[config.mk]
export PLATFORM = ihp-sg13g2
export DESIGN_NAME = pixel_frame_streamer
export DESIGN_NICKNAME = d
export VERILOG_FILES = /design/src/rtl/face_detect_pkg.sv /design/src/rtl/sync_fifo.sv /design/src/rtl/pixel_frame_streamer.sv
export SDC_FILE = /design/constraint.sdc
export NUM_CORES = 1
export LEC_CHECK = 0
export BUFFER_PORTS_ARGS = -buffer_cell sg13g2_buf_2
export CORE_MARGIN = 20
export CORE_UTILIZATION = 40
export DETAILED_ROUTE_END_ITERATION = 12
export PLACE_DENSITY_LB_ADDON = 0.12
export SYNTH_ARGS = -nofsm -noshare
export SYNTH_HDL_FRONTEND = slang
export SYNTH_SLANG_ARGS = --single-unit
[constraint.sdc]
create_clock -name clk_os -period 1.28 [get_ports clk_os]
set_clock_uncertainty 0.1 [all_clocks]
set_input_delay 0.192 -clock clk_os [delete_from_list [all_inputs] [get_ports clk_os]]
set_output_delay 0.192 -clock clk_os [all_outputs]
set_load 0.005 [all_outputs]
[src/rtl/face_detect_pkg.sv]
// Shared widths and camera frame geometry for the facial-detection datapath.
package face_detect_pkg;
   localparam int unsigned DATA_WIDTH_8  = 8;
   localparam int unsigned DATA_WIDTH_12 = 12;
   localparam int unsigned DATA_WIDTH_16 = 16;

   localparam int unsigned FRAME_ORIGINAL_CAMERA_WIDTH  = 100;
   localparam int unsigned FRAME_ORIGINAL_CAMERA_HEIGHT = 24;
endpackage

[src/rtl/sync_fifo.sv]
// Single-clock show-ahead FIFO; a write is accepted while full if a read frees a slot in the same cycle.
module sync_fifo #(
   parameter int unsigned WIDTH      = 12,
   parameter int unsigned DEPTH      = 16,
   parameter int unsigned ADDR_WIDTH = 4
) (
   input  logic                  clk,
   input  logic                  rst_n,
   input  logic                  flush,
   input  logic                  wr_en,
   input  logic [WIDTH-1:0]      wr_data,
   input  logic                  rd_en,
   output logic [WIDTH-1:0]      rd_data,
   output logic                  full,
   output logic                  empty,
   output logic [ADDR_WIDTH:0]   count
);

   logic [WIDTH-1:0]      mem_q [DEPTH];
   logic [ADDR_WIDTH-1:0] wr_ptr_q, wr_ptr_d;
   logic [ADDR_WIDTH-1:0] rd_ptr_q, rd_ptr_d;
   logic [ADDR_WIDTH:0]   count_q, count_d;
   logic                  wr_do;
   logic                  rd_do;

   assign full    = (count_q == (ADDR_WIDTH+1)'(DEPTH));
   assign empty   = (count_q == '0);
   assign count   = count_q;
   assign rd_data = mem_q[rd_ptr_q];

   assign rd_do = rd_en && !empty;
   assign wr_do = wr_en && (!full || rd_do);

   always_comb begin
      wr_ptr_d = wr_ptr_q;
      rd_ptr_d = rd_ptr_q;
      count_d  = count_q;
      if (flush) begin
         wr_ptr_d = '0;
         rd_ptr_d = '0;
         count_d  = '0;
      end else begin
         if (wr_do) wr_ptr_d = wr_ptr_q + ADDR_WIDTH'(1);
         if (rd_do) rd_ptr_d = rd_ptr_q + ADDR_WIDTH'(1);
         if (wr_do && !rd_do)      count_d = count_q + (ADDR_WIDTH+1)'(1);
         else if (rd_do && !wr_do) count_d = count_q - (ADDR_WIDTH+1)'(1);
      end
   end

   always_ff @(posedge clk or negedge rst_n) begin
      if (!rst_n) begin
         wr_ptr_q <= '0;
         rd_ptr_q <= '0;
         count_q  <= '0;
      end else begin
         wr_ptr_q <= wr_ptr_d;
         rd_ptr_q <= rd_ptr_d;
         count_q  <= count_d;
      end
   end

   // Storage needs no reset: contents are only observable through count.
   always_ff @(posedge clk) begin
      if (wr_do && !flush) mem_q[wr_ptr_q] <= wr_data;
   end

endmodule

[src/rtl/pixel_frame_streamer.sv]
// Responder for the detector's pixel request: serves buffered camera pixels with raster coordinates.
module pixel_frame_streamer
   import face_detect_pkg::*;
#(
   parameter int unsigned DATA_WIDTH_12                = face_detect_pkg::DATA_WIDTH_12,
   parameter int unsigned FRAME_ORIGINAL_CAMERA_WIDTH  = face_detect_pkg::FRAME_ORIGINAL_CAMERA_WIDTH,
   parameter int unsigned FRAME_ORIGINAL_CAMERA_HEIGHT = face_detect_pkg::FRAME_ORIGINAL_CAMERA_HEIGHT,
   parameter int unsigned FIFO_DEPTH                   = 16,
   parameter int unsigned FIFO_ADDR_WIDTH              = 4,
   parameter int unsigned FRAME_COUNT_WIDTH            = 8
) (
   input  logic                         clk_os,
   input  logic                         reset_os,
   input  logic                         frame_start,
   input  logic                         wr_en,
   input  logic [DATA_WIDTH_12-1:0]     wr_pixel,
   output logic                         o_full,
   output logic [FIFO_ADDR_WIDTH:0]     o_fill_level,
   input  logic                         pixel_request,
   output logic [DATA_WIDTH_12-1:0]     o_pixel,
   output logic                         o_pixel_valid,
   output logic [DATA_WIDTH_12-1:0]     o_x,
   output logic [DATA_WIDTH_12-1:0]     o_y,
   output logic                         o_end_row,
   output logic                         o_end_frame,
   output logic [FRAME_COUNT_WIDTH-1:0] o_frame_count,
   output logic                         o_underrun,
   output logic                         o_overflow
);

   localparam logic [DATA_WIDTH_12-1:0] X_LAST = DATA_WIDTH_12'(FRAME_ORIGINAL_CAMERA_WIDTH - 1);
   localparam logic [DATA_WIDTH_12-1:0] Y_LAST = DATA_WIDTH_12'(FRAME_ORIGINAL_CAMERA_HEIGHT - 1);

   logic [DATA_WIDTH_12-1:0]     fifo_rd_data;
   logic                         fifo_full;
   logic                         fifo_empty;
   logic [FIFO_ADDR_WIDTH:0]     fifo_count;
   logic                         pop;
   logic                         push;

   logic [DATA_WIDTH_12-1:0]     x_q, x_d;
   logic [DATA_WIDTH_12-1:0]     y_q, y_d;
   logic [DATA_WIDTH_12-1:0]     pixel_q, pixel_d;
   logic [DATA_WIDTH_12-1:0]     ox_q, ox_d;
   logic [DATA_WIDTH_12-1:0]     oy_q, oy_d;
   logic                         valid_q, valid_d;
   logic                         end_row_q, end_row_d;
   logic                         end_frame_q, end_frame_d;
   logic [FRAME_COUNT_WIDTH-1:0] fcnt_q, fcnt_d;
   logic                         underrun_q, underrun_d;
   logic                         overflow_q, overflow_d;

   // frame_start masks both FIFO ports so the flush wins over same-cycle traffic.
   assign pop  = pixel_request && !fifo_empty && !frame_start;
   assign push = wr_en && !frame_start;

   sync_fifo #(
      .WIDTH      (DATA_WIDTH_12),
      .DEPTH      (FIFO_DEPTH),
      .ADDR_WIDTH (FIFO_ADDR_WIDTH)
   ) u_fifo (
      .clk     (clk_os),
      .rst_n   (reset_os),
      .flush   (frame_start),
      .wr_en   (push),
      .wr_data (wr_pixel),
      .rd_en   (pop),
      .rd_data (fifo_rd_data),
      .full    (fifo_full),
      .empty   (fifo_empty),
      .count   (fifo_count)
   );

   always_comb begin
      x_d         = x_q;
      y_d         = y_q;
      pixel_d     = pixel_q;
      ox_d        = ox_q;
      oy_d        = oy_q;
      valid_d     = 1'b0;
      end_row_d   = end_row_q;
      end_frame_d = end_frame_q;
      fcnt_d      = fcnt_q;
      underrun_d  = underrun_q;
      overflow_d  = overflow_q;
      if (frame_start) begin
         x_d         = '0;
         y_d         = '0;
         ox_d        = '0;
         oy_d        = '0;
         end_row_d   = 1'b0;
         end_frame_d = 1'b0;
         underrun_d  = 1'b0;
         overflow_d  = 1'b0;
      end else begin
         if (wr_en && fifo_full && !pop) overflow_d = 1'b1;
         if (pixel_request) begin
            valid_d     = 1'b1;
            pixel_d     = fifo_empty ? '0 : fifo_rd_data;
            if (fifo_empty) underrun_d = 1'b1;
            ox_d        = x_q;
            oy_d        = y_q;
            end_row_d   = (x_q == X_LAST);
            end_frame_d = (x_q == X_LAST) && (y_q == Y_LAST);
            if (x_q == X_LAST) begin
               x_d = '0;
               if (y_q == Y_LAST) begin
                  y_d    = '0;
                  fcnt_d = fcnt_q + FRAME_COUNT_WIDTH'(1);
               end else begin
                  y_d = y_q + DATA_WIDTH_12'(1);
               end
            end else begin
               x_d = x_q + DATA_WIDTH_12'(1);
            end
         end
      end
   end

   always_ff @(posedge clk_os or negedge reset_os) begin
      if (!reset_os) begin
         x_q         <= '0;
         y_q         <= '0;
         pixel_q     <= '0;
         ox_q        <= '0;
         oy_q        <= '0;
         valid_q     <= 1'b0;
         end_row_q   <= 1'b0;
         end_frame_q <= 1'b0;
         fcnt_q      <= '0;
         underrun_q  <= 1'b0;
         overflow_q  <= 1'b0;
      end else begin
         x_q         <= x_d;
         y_q         <= y_d;
         pixel_q     <= pixel_d;
         ox_q        <= ox_d;
         oy_q        <= oy_d;
         valid_q     <= valid_d;
         end_row_q   <= end_row_d;
         end_frame_q <= end_frame_d;
         fcnt_q      <= fcnt_d;
         underrun_q  <= underrun_d;
         overflow_q  <= overflow_d;
      end
   end

   assign o_full        = fifo_full;
   assign o_fill_level  = fifo_count;
   assign o_pixel       = pixel_q;
   assign o_pixel_valid = valid_q;
   assign o_x           = ox_q;
   assign o_y           = oy_q;
   assign o_end_row     = end_row_q;
   assign o_end_frame   = end_frame_q;
   assign o_frame_count = fcnt_q;
   assign o_underrun    = underrun_q;
   assign o_overflow    = overflow_q;

endmodule

**Word-level counts from Yosys, hierarchy flattened**

Memories as Yosys holds them, arrays and structs flattened.
Index checks and enable logic that the tools add are counted.

- Flip-flop bits (word level): 86
- Memory bits (writable): 192
- Bits of input ports: 17
- Output and inout bits: 55
- Word-level logic and storage cells: 88
- Memories: 1

- Add/subtract/negate cells: 7
- Equality and inequality tests: 3
- Multiplexer cells: 32
- Bitwise logic cells: 1
- Reduce and logical (&&, ||, !) cells: 30

Memory list:

| memory | depth | bits a word | rd ports | clocked after memory_dff | wr ports | line | source |
|---|---|---|---|---|---|---|---|
| u_fifo.mem_q | 16 | 12 | 1 | 0 | 1 | sync_fifo.sv:19 | `logic [WIDTH-1:0] mem_q [DEPTH];` |

Operator list:

| kind | number |
|---|---|
| 12-bit 2-to-1 mux | 12 |
| 12-bit by 1-bit adder with 12-bit output, second input constant | 2 |
| 4-bit 2-to-1 mux | 4 |
| 5-bit 2-to-1 mux | 3 |
| 1-bit 2-to-1 mux | 13 |
| 12-bit by 5-bit equality test with 1-bit output, second input constant | 1 |
| 12-bit by 7-bit equality test with 1-bit output, second input constant | 1 |
| 2-bit nonzero test | 6 |
| 1-bit logical AND | 11 |
| 4-bit by 1-bit adder with 4-bit output, second input constant | 2 |
| 8-bit by 1-bit adder with 8-bit output, second input constant | 1 |
| 1-bit logical NOT | 6 |
| 2-bit AND reduction | 3 |
| 5-bit by 1-bit adder with 5-bit output, second input constant | 1 |
| 5-bit equality test, second input constant | 1 |
| 5-bit logical NOT | 1 |
| 5-bit by 1-bit subtractor with 5-bit output, second input constant | 1 |
| 4-bit AND reduction | 1 |
| 3-bit nonzero test | 1 |
| 1-bit logical OR | 1 |
| 1-bit inverter | 1 |

**Depth between registers and ports, before layout**

Gate-level depths: netlist (run 1).

- Depth in word-level cells: 12
- Depth in mapped cells: 10
- Depth with buffers taken out: 6

**Cells and area by module**

A second synthesis (run 1) with hierarchy kept.

- Cells, all modules: 1000
- Area, all modules: 23834.8 um^2

By module, submodules not included:

| module | times used | cells an instance | area each (um^2) | sequential area each (um^2) |
|---|---|---|---|---|
| sync_fifo | 1 | 675 | 17939.8 | 10042.7 |
| pixel_frame_streamer | 1 | 325 | 5895.0 | 3576.2 |

**Worst setup path after synthesis (run 1)**

Ideal clock, no wire load.

- Path type: register -> register
- Start point: reg u_fifo.count_q[0], in the netlist u_fifo.count[0]
- End point: mem u_fifo.mem_q[7][10]
- Setup time: 122 ps
- Arrival time: 1218 ps
- Required time: 1058 ps
- Path slack: -161 ps
- Stages on the path, launching flop included: 10
- Path through: dfrbpq_1 -> buf_8 -> or4_1 -> buf_4 -> nor3_2 -> nor4_2 -> nand3_1 -> buf_4 -> buf_16 -> mux2_1

- Cells in the longest elaborated chain, start to end: 10

Ends and longest elaborated chain:

| item | line | source |
|---|---|---|
| start: declaration | sync_fifo.sv:22 | `logic [ADDR_WIDTH:0] count_q, count_d;` |
| start signal: assignment | sync_fifo.sv:58 | `count_q <= count_d;` |
| 5-bit logical NOT | sync_fifo.sv:27 | `assign empty = (count_q == '0);` |
| 1-bit logical NOT | sync_fifo.sv:31, pixel_frame_streamer.sv:54 |  |
| 1-bit logical AND (2 in a row) | pixel_frame_streamer.sv:54 | `assign pop = pixel_request && !fifo_empty && !frame_start;` |
| 1-bit logical AND | sync_fifo.sv:31 | `assign rd_do = rd_en && !empty;` |
| 1-bit logical OR (*) | sync_fifo.sv:32 | `assign wr_do = wr_en && (!full \|\| rd_do);` |
| 1-bit logical AND (*) | sync_fifo.sv:32 |  |
| 1-bit logical AND (*) | sync_fifo.sv:64 | `if (wr_do && !flush) mem_q[wr_ptr_q] <= wr_data;` |
| 1-bit 2-to-1 mux (*) | sync_fifo.sv:64 |  |
| 1-bit 2-to-1 mux (implied by the code) (*) | sync_fifo.sv:64 |  |
| end: declaration | sync_fifo.sv:19 |  |

Every way passes the cells marked *; elsewhere a longest branch is shown, timed or not.

**Final worst setup path (run 1)**

- Start point: reg u_fifo.count_q[0], in the netlist u_fifo.count[0]
- End point: reg u_fifo.count_q[3], in the netlist u_fifo.count[3]

- Cells in the longest elaborated chain, start to end: 10

Ends and longest elaborated chain:

| item |
|---|
| parallel branches: the longest is 10 deep, another holds 5-bit by 1-bit subtractor with 5-bit output |

Parallel ways; which one is timed is not known. The select of a mux whose other input is x is not followed.
A chain may end at the register's enable or synchronous reset.

==> flow_summary.json, run 1 <==
{
  "outcome": "complete, but fails checks",
  "failed_checks": "setup timing",
  "timing.fmax_ghz": 0.704,
  "p_per_area_nw_per_um2": 826,
  "first_global_vias": 9229,
  "fanout_violations": 0,
  "final.period_utilization_pct": 111,
  "max_slew.worst_pin.slew_ns": 0.263,
  "tap_cells": 0,
  "timing_hold_violations_final": 0,
  "grt_setup_unrepaired": "true",
  "width_of_the_chip_um": 283,
  "critPathLaunchType": "flip-flop",
  "detailroute.wirelength.metal4_um": 733,
  "buffers_from_clock_root_to_sink_at_most": 3,
  "yosysWarnings": 1,
  "routed_wire_length_per_instance_um": 30.4,
  "synth.avg_cell_area_um2": 24.0,
  "totalWireLength_mm": 44.1,
  "total_leakage_power_nw": 1950,
  "cts-buffers-inserted": 44,
  "detailedRoute.firstIterationViolations": 302,
  "layout.cells.most_common": "sg13g2_dfrbpq_1",
  "synth-compound-area-share_pct": 3.45,
  "ir_drop_mv": 12.2,
  "maximum_number_of_pins_on_one_net_before_global_route_repair": 9,
  "slew_headroom_pct": 89.5,
  "xor_and_xnor_area_share_after_synthesis_pct": 2.14,
  "via_count": 8338,
  "top_area_cell_type_share_of_the_netlist_area_pct": 57.4,
  "drc": 0,
  "via_per_inst": 5.76,
  "floorplan.die_area_um2": 80400,
  "drt.antenna.violating_nets": 0,
  "io_pins": 72,
  "post-layout-total-power_mw": 24.9,
  "port_buffers": 71,
  "fin_worst_hold_slack_ns": 0.0250,
  "final.setup.worst_slack_ns": -0.140,
  "worst_ep_required_time_ns": 1.38,
  "yosysUniqueCellTypes": 38,
  "detailedPlace.worstSlack_ns": -0.225,
  "synthCells": 989,
  "largest_family_of_logic_cells_by_synthesized_area": "multiplexers",
  "die_h_um": 283,
  "synth.area.top_cells": "sg13g2_dfrbpq_1, sg13g2_mux2_1, sg13g2_mux4_1",
  "synth_seq_area_share_pct": 57.4,
  "post_synth_and_or_nand_nor_area_fraction_pct": 7.54,
  "drt-metal2-wl_mm": 22.5,
  "final_max_slew_violation_count": 0,
  "grt_remaining_overflow": 0,
  "share_of_cell_area_taken_by_muxes_after_synthesis_pct": 24.4,
  "drive_above_1_share_pct": 19.0,
  "ys_seq_elements": 278,
  "syn_std_cell_area_um2": 23700,
  "num_rows": 63,
  "timing.final.setup_violations": 224,
  "detailroute.wirelength.metal3_mm": 20.9,
  "layout_common_cells": "sg13g2_dfrbpq_1, sg13g2_mux2_1, sg13g2_tiehi, sg13g2_buf_1, sg13g2_buf_2",
  "clock_latency_ns": 0.31,
  "netSwitchingFraction_pct": 17.6,
  "place.detailed.hpwl_mm": 32.6,
  "seqPwrFrac_pct": 53.1,
  "tritoncts": "built",
  "core_area_um2": 57800,
  "timing_worst_setup_path_type": "flip-flop to flip-flop",
  "total_routing_resource_utilization_after_global_routing_pct": 7.14,
  "net-switching-power_mw": 4.39,
  "antenna_found_initial": 0,
  "pwr-share-comb_pct": 16.2,
  "cts_htree_levels": 3,
  "gp_congestion": 0.481,
  "timing.hold.worst.class": "input pin to flip-flop",
  "power.internal_mw": 20.5,
  "clock-root-buffer": "sg13g2_buf_8",
  "finalWorstPathRequiredPeriod_ns": 1.42,
  "cap_viol_max_count": 0,
  "final_net_count": 1461,
  "cp_max_fo": 5,
  "grt_first_pass_wirelength_mm": 66.5,
  "area_growth_synth_to_finish_pct": 27.3,
  "drt_first_pass_iters": 4,
  "cp-end-kind": "flip-flop",
  "clock_power_share_pct": 30.7,
  "cts_clk_pin_slew_worst_paths_ns": 0.03,
  "synth_area_leader_cell": "sg13g2_dfrbpq_1",
  "initial_standard_cell_utilization_of_the_core_pct": 41.0,
  "clkSinkCount": 278,
  "worst_ep_arrival_time_ns": 1.52,
  "num_antenna_cells": 0
}
## path summary, 6_finish.rpt
check,start,to,slack [ns],cells after the start
max,u_fifo.count[0],u_fifo.count[3],-0.14,8
min reg2reg,o_frame_count[7],o_frame_count[7],0.17,1
min in group asynchronous,reset_os,u_fifo.wr_ptr_q[1],0.24,2
max reg2reg,u_fifo.count[0],u_fifo.count[3],-0.14,8
max in group asynchronous,reset_os,o_y[10],0.63,3
min,wr_pixel[11],u_fifo.mem_q[5][11],0.03,2
## metal layers
metal	GRT usage [%]	part of all wire, %	vias to the layer above
Metal1	-	-	4479
Metal2	16.4	51	3792
Metal3	12.2	47	65
Metal4	0.391	1.7	2
Metal5	0	0.0045	-
## through the flow
stage | instance area (um2) | instances | util, % | setup TNS (ns)
2_1_floorplan | 25400 | 1180 | - | -14.89
6_report | 30200 | 1448 | 52.2 | -18.37
5_1_grt | 30200 | 1448 | 52.2 | -37.09
4_1_cts | 29800 | 1432 | 51.5 | -20.02
3_5_place_dp | 27200 | 1370 | 47.0 | -26.42
3_3_place_gp | 27200 | 1370 | 47.0 | -25.74
## cells by family after synthesis
logic type | after synthesis
xor gates and xnor gates | 35
AOI/OAI and AO/OA | 85
other | 1
muxes | 266
and+or+nand+nor | 197
buffers and inverters | 127
DFF | 278
## cell usage after synthesis, drive strengths merged
cell type  number
dfrbpq        278
mux2          218
buf           106
nand2          69
a21oi          53
mux4           48
nor2           39
inv            21
xor2           18
xnor2          17
nand3          16
o21ai          16
nand4          14
nor2b          14
nor3           13
a21o            8
a22oi           7
nor4            7
or4             7
and2            5
nand2b          3
nand3b          3
or3             3
and3            2
a221oi          1
and4            1
or2             1
tiehi           1
## power groups by stage
stage	Combinational (mW)	Clock [mW]	Sequential, mW
2_1_floorplan	2.62	0	13.2
3_3_place_gp	3.78	0	13.3
3_5_place_dp	3.79	0	13.3
4_1_cts	3.90	7.76	13.2
5_1_grt	4.31	8.09	13.3
6_report	4.04	7.65	13.2
## worst max-delay path: stages, from the launching register on
cell,delay [ns]
sg13g2_dfrbpq_1,0.17
sg13g2_or4_1,0.25
sg13g2_buf_1,0.10
sg13g2_buf_8,0.08
sg13g2_a221oi_1,0.12
sg13g2_buf_2,0.13
sg13g2_nand3_1,0.08
sg13g2_a21oi_1,0.10
sg13g2_mux2_1,0.17
## layout make-up
class / count / area, um2
sequential: 278 / 13600
multi-input combinational: 583 / 9030
fill: 3093 / 27700
tie: 192 / 1390
timing repair buffer: 324 / 3960
clock inverter: 1 / 7.26
inverter: 21 / 129
clock buffer: 49 / 2030
## sequential cells by signal (all words and copies together) (netlist names)
signal,flops
o_frame_count,8
o_end_frame,1
o_pixel,12
y_q,12
u_fifo.wr_ptr_q,4
x_q,12
o_x,12
o_overflow,1
o_end_row,1
o_y,12
u_fifo.mem_q,192
u_fifo.rd_ptr_q,4
o_pixel_valid,1
o_underrun,1
u_fifo.count,5
## repair_timing
item / CTS / global route
setup buffers: 9 / 27
pin swaps: 22 / 26
hold endpoints to repair: 12 / 1
endpoints found under the setup margin: 238 / 243
hold buffers: 7 / 1
gates resized for setup: 54 / 34
Power figures use the tool's default switching activity.
==> inputs of run 2 (changes only) <==
ABC_AREA = 1   (was unset)
==> run 2 against run 1 <==
Compared with the run above: the run still ends with setup timing unresolved; global-route usage grew 1.3 points; clock-buffer cell count unchanged; power increased by 3.1%; first-iteration DRC count is 48% higher; non-clock buffer count is 140 higher; flip-flop and latch count unchanged; synthesized cell count rose by 37%; largest cell class unchanged; largest power group unchanged.
==> flow_summary.json, run 2 <==
{
  "outcome": "complete, but fails checks",
  "failed_checks": "setup timing",
  "yosysWarnings": 1,
  "grt_setup_unrepaired": "true",
  "cts_htree_levels": 3,
  "antenna_found_initial": 0,
  "series_of_cell_instances_along_the_critical_path": "nor2_2, buf_1, nand3_1, nor2b_1, nor2b_2, buf_1, a21oi_2, a21oi_2, nor2b_2, buf_1, o21ai_1, nand2_1, nand2_1, nor2b_1",
  "finalCoreUtilization_pct": 58.1,
  "timing.fmax_ghz": 0.686,
  "top_area_cell_type_share_of_the_netlist_area_pct": 59.4,
  "timing.hold.worst.class": "input pin to flip-flop",
  "crit_path_max_incr_delay_ns": 0.18,
  "synth.avg_cell_area_um2": 16.9,
  "maximum_number_of_pins_on_one_net_before_global_route_repair": 9,
  "io_pins": 72,
  "final.setup.worst_slack_ns": -0.178,
  "final_net_count": 1973,
  "drc": 0,
  "synthCells": 1359,
  "core_area_um2": 56000,
  "tritoncts": "built",
  "detailedRoute.firstIterationViolations": 448,
  "reg2reg_depth": 14,
  "finalWorstPathRequiredPeriod_ns": 1.46,
  "area_growth_synth_to_finish_pct": 42.0,
  "cp_max_fo": 4,
  "cp-end-kind": "flip-flop",
  "critPathLaunchType": "flip-flop",
  "regMostFlops": "u_fifo.mem_q",
  "die_h_um": 279,
  "final.period_utilization_pct": 114,
  "num_antenna_cells": 0,
  "totalWireLength_mm": 51.3,
  "timing_worst_setup_path_type": "flip-flop to flip-flop",
  "yosys.cell_count.top_type": "sg13g2_nand2_1",
  "clkSinkCount": 278,
  "timing.critical_path.mode_cell": "sg13g2_buf_1",
  "via_count": 10900,
  "slew_headroom_pct": 88.2,
  "cts_clk_pin_slew_worst_paths_ns": 0.03,
  "ir_drop_mv": 41.8,
  "syn_std_cell_area_um2": 22900,
  "grt_remaining_overflow": 0,
  "timing.final.setup_violations": 225,
  "routed_wire_length_per_instance_um": 26.2,
  "synthFlopType": "sg13g2_dfrbpq_1",
  "num_rows": 62,
  "clock-root-buffer": "sg13g2_buf_8",
  "r2r_slack_ns": -0.18,
  "yosysUniqueCellTypes": 32,
  "synth_seq_area_share_pct": 59.4,
  "slowest_stage_cell_crit_path": "sg13g2_dfrbpq_2",
  "buffers_from_clock_root_to_sink_at_most": 3,
  "ys_seq_elements": 278,
  "cap_viol_max_count": 0,
  "worst_ep_required_time_ns": 1.37,
  "layout_common_cells": "sg13g2_dfrbpq_1, sg13g2_o21ai_1, sg13g2_nand2_1, sg13g2_buf_1, sg13g2_tiehi",
  "first_global_vias": 11400,
  "final_design_area_no_fill_um2": 32500,
  "layout.cells.most_common": "sg13g2_dfrbpq_1",
  "timing.hold.worst.start": "wr_pixel[4]",
  "tap_cells": 0,
  "worst_r2r_endpoint": "u_fifo.count[4]",
  "largest_register_ffs": 192,
  "floorplan.die_area_um2": 78000,
  "p_per_area_nw_per_um2": 790,
  "drt_first_pass_iters": 4,
  "placement.cell_area_um2": 27800,
  "holdPathEnd": "u_fifo.mem_q[0][4]",
  "post-layout-total-power_mw": 25.7,
  "synth_area_leader_cell": "sg13g2_dfrbpq_1",
  "synth.area.top_cells": "sg13g2_dfrbpq_1, sg13g2_o21ai_1, sg13g2_nand2_1",
  "detailedPlace.worstSlack_ns": -0.296,
  "totalNegativeSetupSlack_ns": -20.63,
  "max_slew.worst_pin.slew_ns": 0.297,
  "cts-buffers-inserted": 44,
  "via_per_inst": 5.54,
  "synth_common_cells": "sg13g2_nand2_1, sg13g2_dfrbpq_1, sg13g2_o21ai_1",
  "initial_standard_cell_utilization_of_the_core_pct": 40.9,
  "drt.antenna.violating_nets": 0,
  "place.detailed.hpwl_mm": 37.8,
  "worst_ep_arrival_time_ns": 1.55,
  "drive_above_1_share_pct": 24.8,
  "total_routing_resource_utilization_after_global_routing_pct": 8.49,
  "gp_congestion": 0.478,
  "total_leakage_power_nw": 1710,
  "min_delay_path_depth": 3,
  "clock_latency_ns": 0.30,
  "rr_startpoint": "u_fifo.count[3]",
  "timing_hold_violations_final": 0,
  "grt_first_pass_wirelength_mm": 77.7,
  "port_buffers": 71,
  "final_max_slew_violation_count": 0,
  "fanout_violations": 0,
  "width_of_the_chip_um": 279
}
## run 2: cell types whose count changed in the layout (fill, tap and decap cells not counted), moves of 18 or more
| cell | previous run | this run |
|---|---|---|
| sg13g2_a221oi_1 | 1 | 34 |
| sg13g2_buf_1 | 138 | 197 |
| sg13g2_buf_16 | 53 | 76 |
| sg13g2_buf_2 | 103 | 121 |
| sg13g2_buf_8 | 53 | 100 |
| sg13g2_inv_1 | 19 | 75 |
| sg13g2_mux2_1 | 217 | 0 |
| sg13g2_mux4_1 | 48 | 0 |
| sg13g2_nand2_1 | 56 | 197 |
| sg13g2_nand2_2 | 13 | 96 |
| sg13g2_nand3_1 | 16 | 72 |
| sg13g2_o21ai_1 | 16 | 259 |
## run 2: report_power, final
group          internal, mW  total (mW)  switching, mW
Sequential             13.1        13.5          0.385
Clock                  5.04        7.66           2.62
Combinational          2.41        4.51           2.10
## run 2: metrics by stage
| stage | instances | hold slack (ns) |
|---|---|---|
| 2_1_floorplan | 1550 | 0.161 |
| 3_3_place_gp | 1835 | 0.172 |
| 3_5_place_dp | 1835 | 0.176 |
| 4_1_cts | 1933 | 0.00566 |
| 5_1_grt | 1960 | 0.0141 |
| 6_report | 1960 | 0.0376 |
## run 2: kinds of logic after synthesis
logic type	Yosys count	share of synthesized area, %
xor gates and xnor gates	10	0.633
and+or+nand+nor	473	16.6
buffers and inverters	198	6.47
other	1	0.0317
AOI/OAI and AO/OA	399	16.9
DFF	278	59.4
## run 2: layout make-up
type	count	area [um2]
fill	2973	23500
sequential	278	13600
multi-input combinational	882	8320
timing repair buffer	464	6590
clock buffer	49	2030
tie	192	1390
inverter	94	564
clock inverter	1	7.26
## run 2: how the worst max path moves through the flow
| stage | to | cells after the start | start | slack, ns |
|---|---|---|---|---|
| 6_report | u_fifo.count[4] | 14 | u_fifo.count[3] | -0.18 |
| 3_3_place_gp | o_frame_count[6] | 10 | y_q[10] | -0.27 |
| 3_5_place_dp | o_frame_count[6] | 10 | y_q[11] | -0.30 |
| 4_1_cts | o_frame_count[6] | 9 | y_q[9] | -0.16 |
| 2_1_floorplan | o_frame_count[4] | 9 | pixel_request | -0.13 |
| 5_1_grt | u_fifo.count[4] | 14 | u_fifo.count[3] | -0.30 |
## run 2: per-layer routing
metal	global-route usage [%]	up-vias	wire [um]	part of all wire (%)
Metal3	14.7	112	23500	46
Metal4	0.0221	0	714	1.4
Metal1	-	5830	-	-
Metal5	0	-	0	0
Metal2	19.7	4914	27100	53
## run 2: worst max-delay path: cells and delay by family, from the launching register on
kind | cells | cell delay [ns]
flip-flops | 1 | 0.18
AND/OR/NAND/NOR | 8 | 0.61
buffers and inverters | 3 | 0.25
AO/OA/AOI/OAI | 3 | 0.21
## run 2: what timing repair did
action / in CTS / in global routing
cloned: 0 / 0
hold endpoints to repair: 5 / 0
hold buffers: 5 / 0
gates resized for setup: 150 / 144
pin swaps: 42 / 60
endpoints found under the setup margin: 227 / 238
setup buffers: 45 / 43
==> inputs of run 3 (changes only) <==
clock period = 1.9 ns   (was 1.28 ns; I/O delays follow)
==> run 3 against run 2 <==
Compared with the run above: the flow now finishes without violations; die area unchanged; cell count is 11% lower; cell area down 15%; register-to-register slack gained 0.33 ns; combinational power down 57%; clock-buffer cell count unchanged; clock power fell by 33%; first-iteration DRC count shrank 6.0%; critical path type unchanged; highest routed layer unchanged.
==> flow_summary.json, run 3 (synthesized netlist as in run 2, its figures left out) <==
{
  "fillCellCount": 3253,
  "clock_latency_ns": 0.31,
  "detailedRoute.firstIterationViolations": 421,
  "finalWorstPathRequiredPeriod_ns": 1.74,
  "tritoncts": "built",
  "rr_startpoint": "u_fifo.rd_ptr_q[0]",
  "slew_headroom_pct": 83.2,
  "post-cts-setup-buffer-count": 0,
  "final.period_utilization_pct": 91.7,
  "grt_setup_unrepaired": "false",
  "core_area_um2": 56000,
  "first_global_vias": 10600,
  "cts_clk_pin_slew_worst_paths_ns": 0.02,
  "drc": 0,
  "cp-end-kind": "flip-flop",
  "largest_register_ffs": 192,
  "layout.cells.most_common": "sg13g2_nand2_1",
  "floorplan.die_area_um2": 78000,
  "timing_hold_violations_final": 0,
  "outcome": "complete, no violations",
  "layout_common_cells": "sg13g2_nand2_1, sg13g2_dfrbpq_1, sg13g2_o21ai_1, sg13g2_tiehi, sg13g2_buf_1",
  "die_h_um": 279,
  "final_net_count": 1762,
  "critPathLaunchType": "flip-flop",
  "final_max_slew_violation_count": 0,
  "total_area_of_multi_input_combinational_cells_um2": 7810,
  "placement.cell_area_um2": 25600,
  "timing.final.setup_violations": 0,
  "drt_first_pass_iters": 4,
  "via_per_inst": 5.81,
  "r2r_slack_ns": 0.16,
  "final_design_area_no_fill_um2": 27600,
  "place.detailed.hpwl_mm": 37.6,
  "grt_remaining_overflow": 0,
  "crit_end": "o_pixel[5]",
  "clock-root-buffer": "sg13g2_buf_8",
  "io_pins": 72,
  "p_per_area_nw_per_um2": 586,
  "tap_cells": 0,
  "timing.hold.worst.class": "input pin to flip-flop",
  "gp_congestion": 0.475,
  "initial_standard_cell_utilization_of_the_core_pct": 40.9,
  "maximum_number_of_pins_on_one_net_before_global_route_repair": 9,
  "worst_ep_required_time_ns": 1.98,
  "via_count": 10200,
  "worst_ep_arrival_time_ns": 1.82,
  "cp_max_fo": 8,
  "width_of_the_chip_um": 279,
  "num_rows": 62,
  "cts-buffers-inserted": 44,
  "worst_r2r_endpoint": "o_pixel[5]",
  "total_leakage_power_nw": 1920,
  "fanout_violations": 0,
  "grt_first_pass_wirelength_mm": 74.2,
  "timing_worst_setup_path_type": "flip-flop to flip-flop",
  "cap_viol_max_count": 0,
  "totalNegativeSetupSlack_ns": 0,
  "post-layout-total-power_mw": 16.2,
  "cts_htree_levels": 3,
  "detailroute.wirelength.metal3_mm": 23.3,
  "drive_above_1_share_pct": 11.1,
  "port_buffers": 71,
  "num_antenna_cells": 0,
  "detailroute.wirelength.metal4_um": 956,
  "ir_drop_mv": 36.5,
  "total_routing_resource_utilization_after_global_routing_pct": 8.24,
  "timing.fmax_ghz": 0.574,
  "reg2reg_depth": 7,
  "area.sequential_um2": 13600,
  "drt-metal2-wl_mm": 24.6,
  "area_growth_synth_to_finish_pct": 20.5,
  "max_slew.worst_pin.slew_ns": 0.421,
  "antenna_found_initial": 0,
  "worst_setup_path_startpoint": "u_fifo.rd_ptr_q[0]",
  "drt.antenna.violating_nets": 0,
  "buffers_from_clock_root_to_sink_at_most": 3,
  "routed_wire_length_per_instance_um": 27.9,
  "regMostFlops": "u_fifo.mem_q",
  "totalWireLength_mm": 48.8,
  "clkSinkCount": 278
}
## run 3: worst min path at each step
stage | slack (ns) | to | depth (start not counted) | start
after global placement | 0.17 | o_frame_count[7] | 1 | o_frame_count[7]
final | 0.08 | o_overflow | 3 | wr_en
after detailed placement | 0.18 | o_frame_count[7] | 1 | o_frame_count[7]
after global routing | 0.06 | o_overflow | 3 | wr_en
after floorplan | 0.16 | y_q[11] | 1 | y_q[11]
after CTS | 0.05 | o_overflow | 3 | wr_en
## run 3: critical path: stages (launching register included)
cell             delay, ns
sg13g2_dfrbpq_1       0.25
sg13g2_inv_1          0.09
sg13g2_nor2_1         0.19
sg13g2_buf_1          0.25
sg13g2_a221oi_1       0.17
sg13g2_a221oi_1       0.31
sg13g2_o21ai_1        0.19
sg13g2_o21ai_1        0.06
## run 3: where the power goes
group          internal [mW]  switching [mW]  total [mW]
sequential              8.84           0.266        9.10
combinational          0.764            1.16        1.93
clock                   3.40            1.75        5.15
total                   13.0            3.18        16.2
## run 3: per-stage QoR
step	setup WS (ns)	instances	hold WS [ns]	util, %
detailed placement	0.0389	1699	0.175	45.7
CTS	0.135	1749	0.0546	49.3
finish	0.157	1749	0.0849	49.3
floorplan	0.391	1550	0.162	-
global route	0.0296	1749	0.0573	49.3
global placement	0.0748	1699	0.171	45.7
## run 3: area by class of cell
type                            count  share of cell area (%)
Sequential cell                   278                    49.3
Multi-Input combinational cell    882                    28.3
Timing Repair Buffer              253                    8.07
Clock buffer                       49                    7.34
Tie cell                          192                    5.05
Inverter                           94                    1.90
Clock inverter                      1                  0.0263
## run 3: what timing repair did
item / CTS / global route
hold buffers: 0 / 0
setup endpoints to repair: 0 / 1
gates resized for setup: 0 / 1
## run 3: per-layer routing
| metal | global-route usage [%] | up-vias | share of wire, % |
|---|---|---|---|
| Metal1 | - | 5393 | - |
| Metal2 | 18.9 | 4627 | 50 |
| Metal3 | 14.5 | 143 | 48 |
| Metal4 | 0.0387 | 0 | 2.0 |
| Metal5 | 0 | - | 0 |
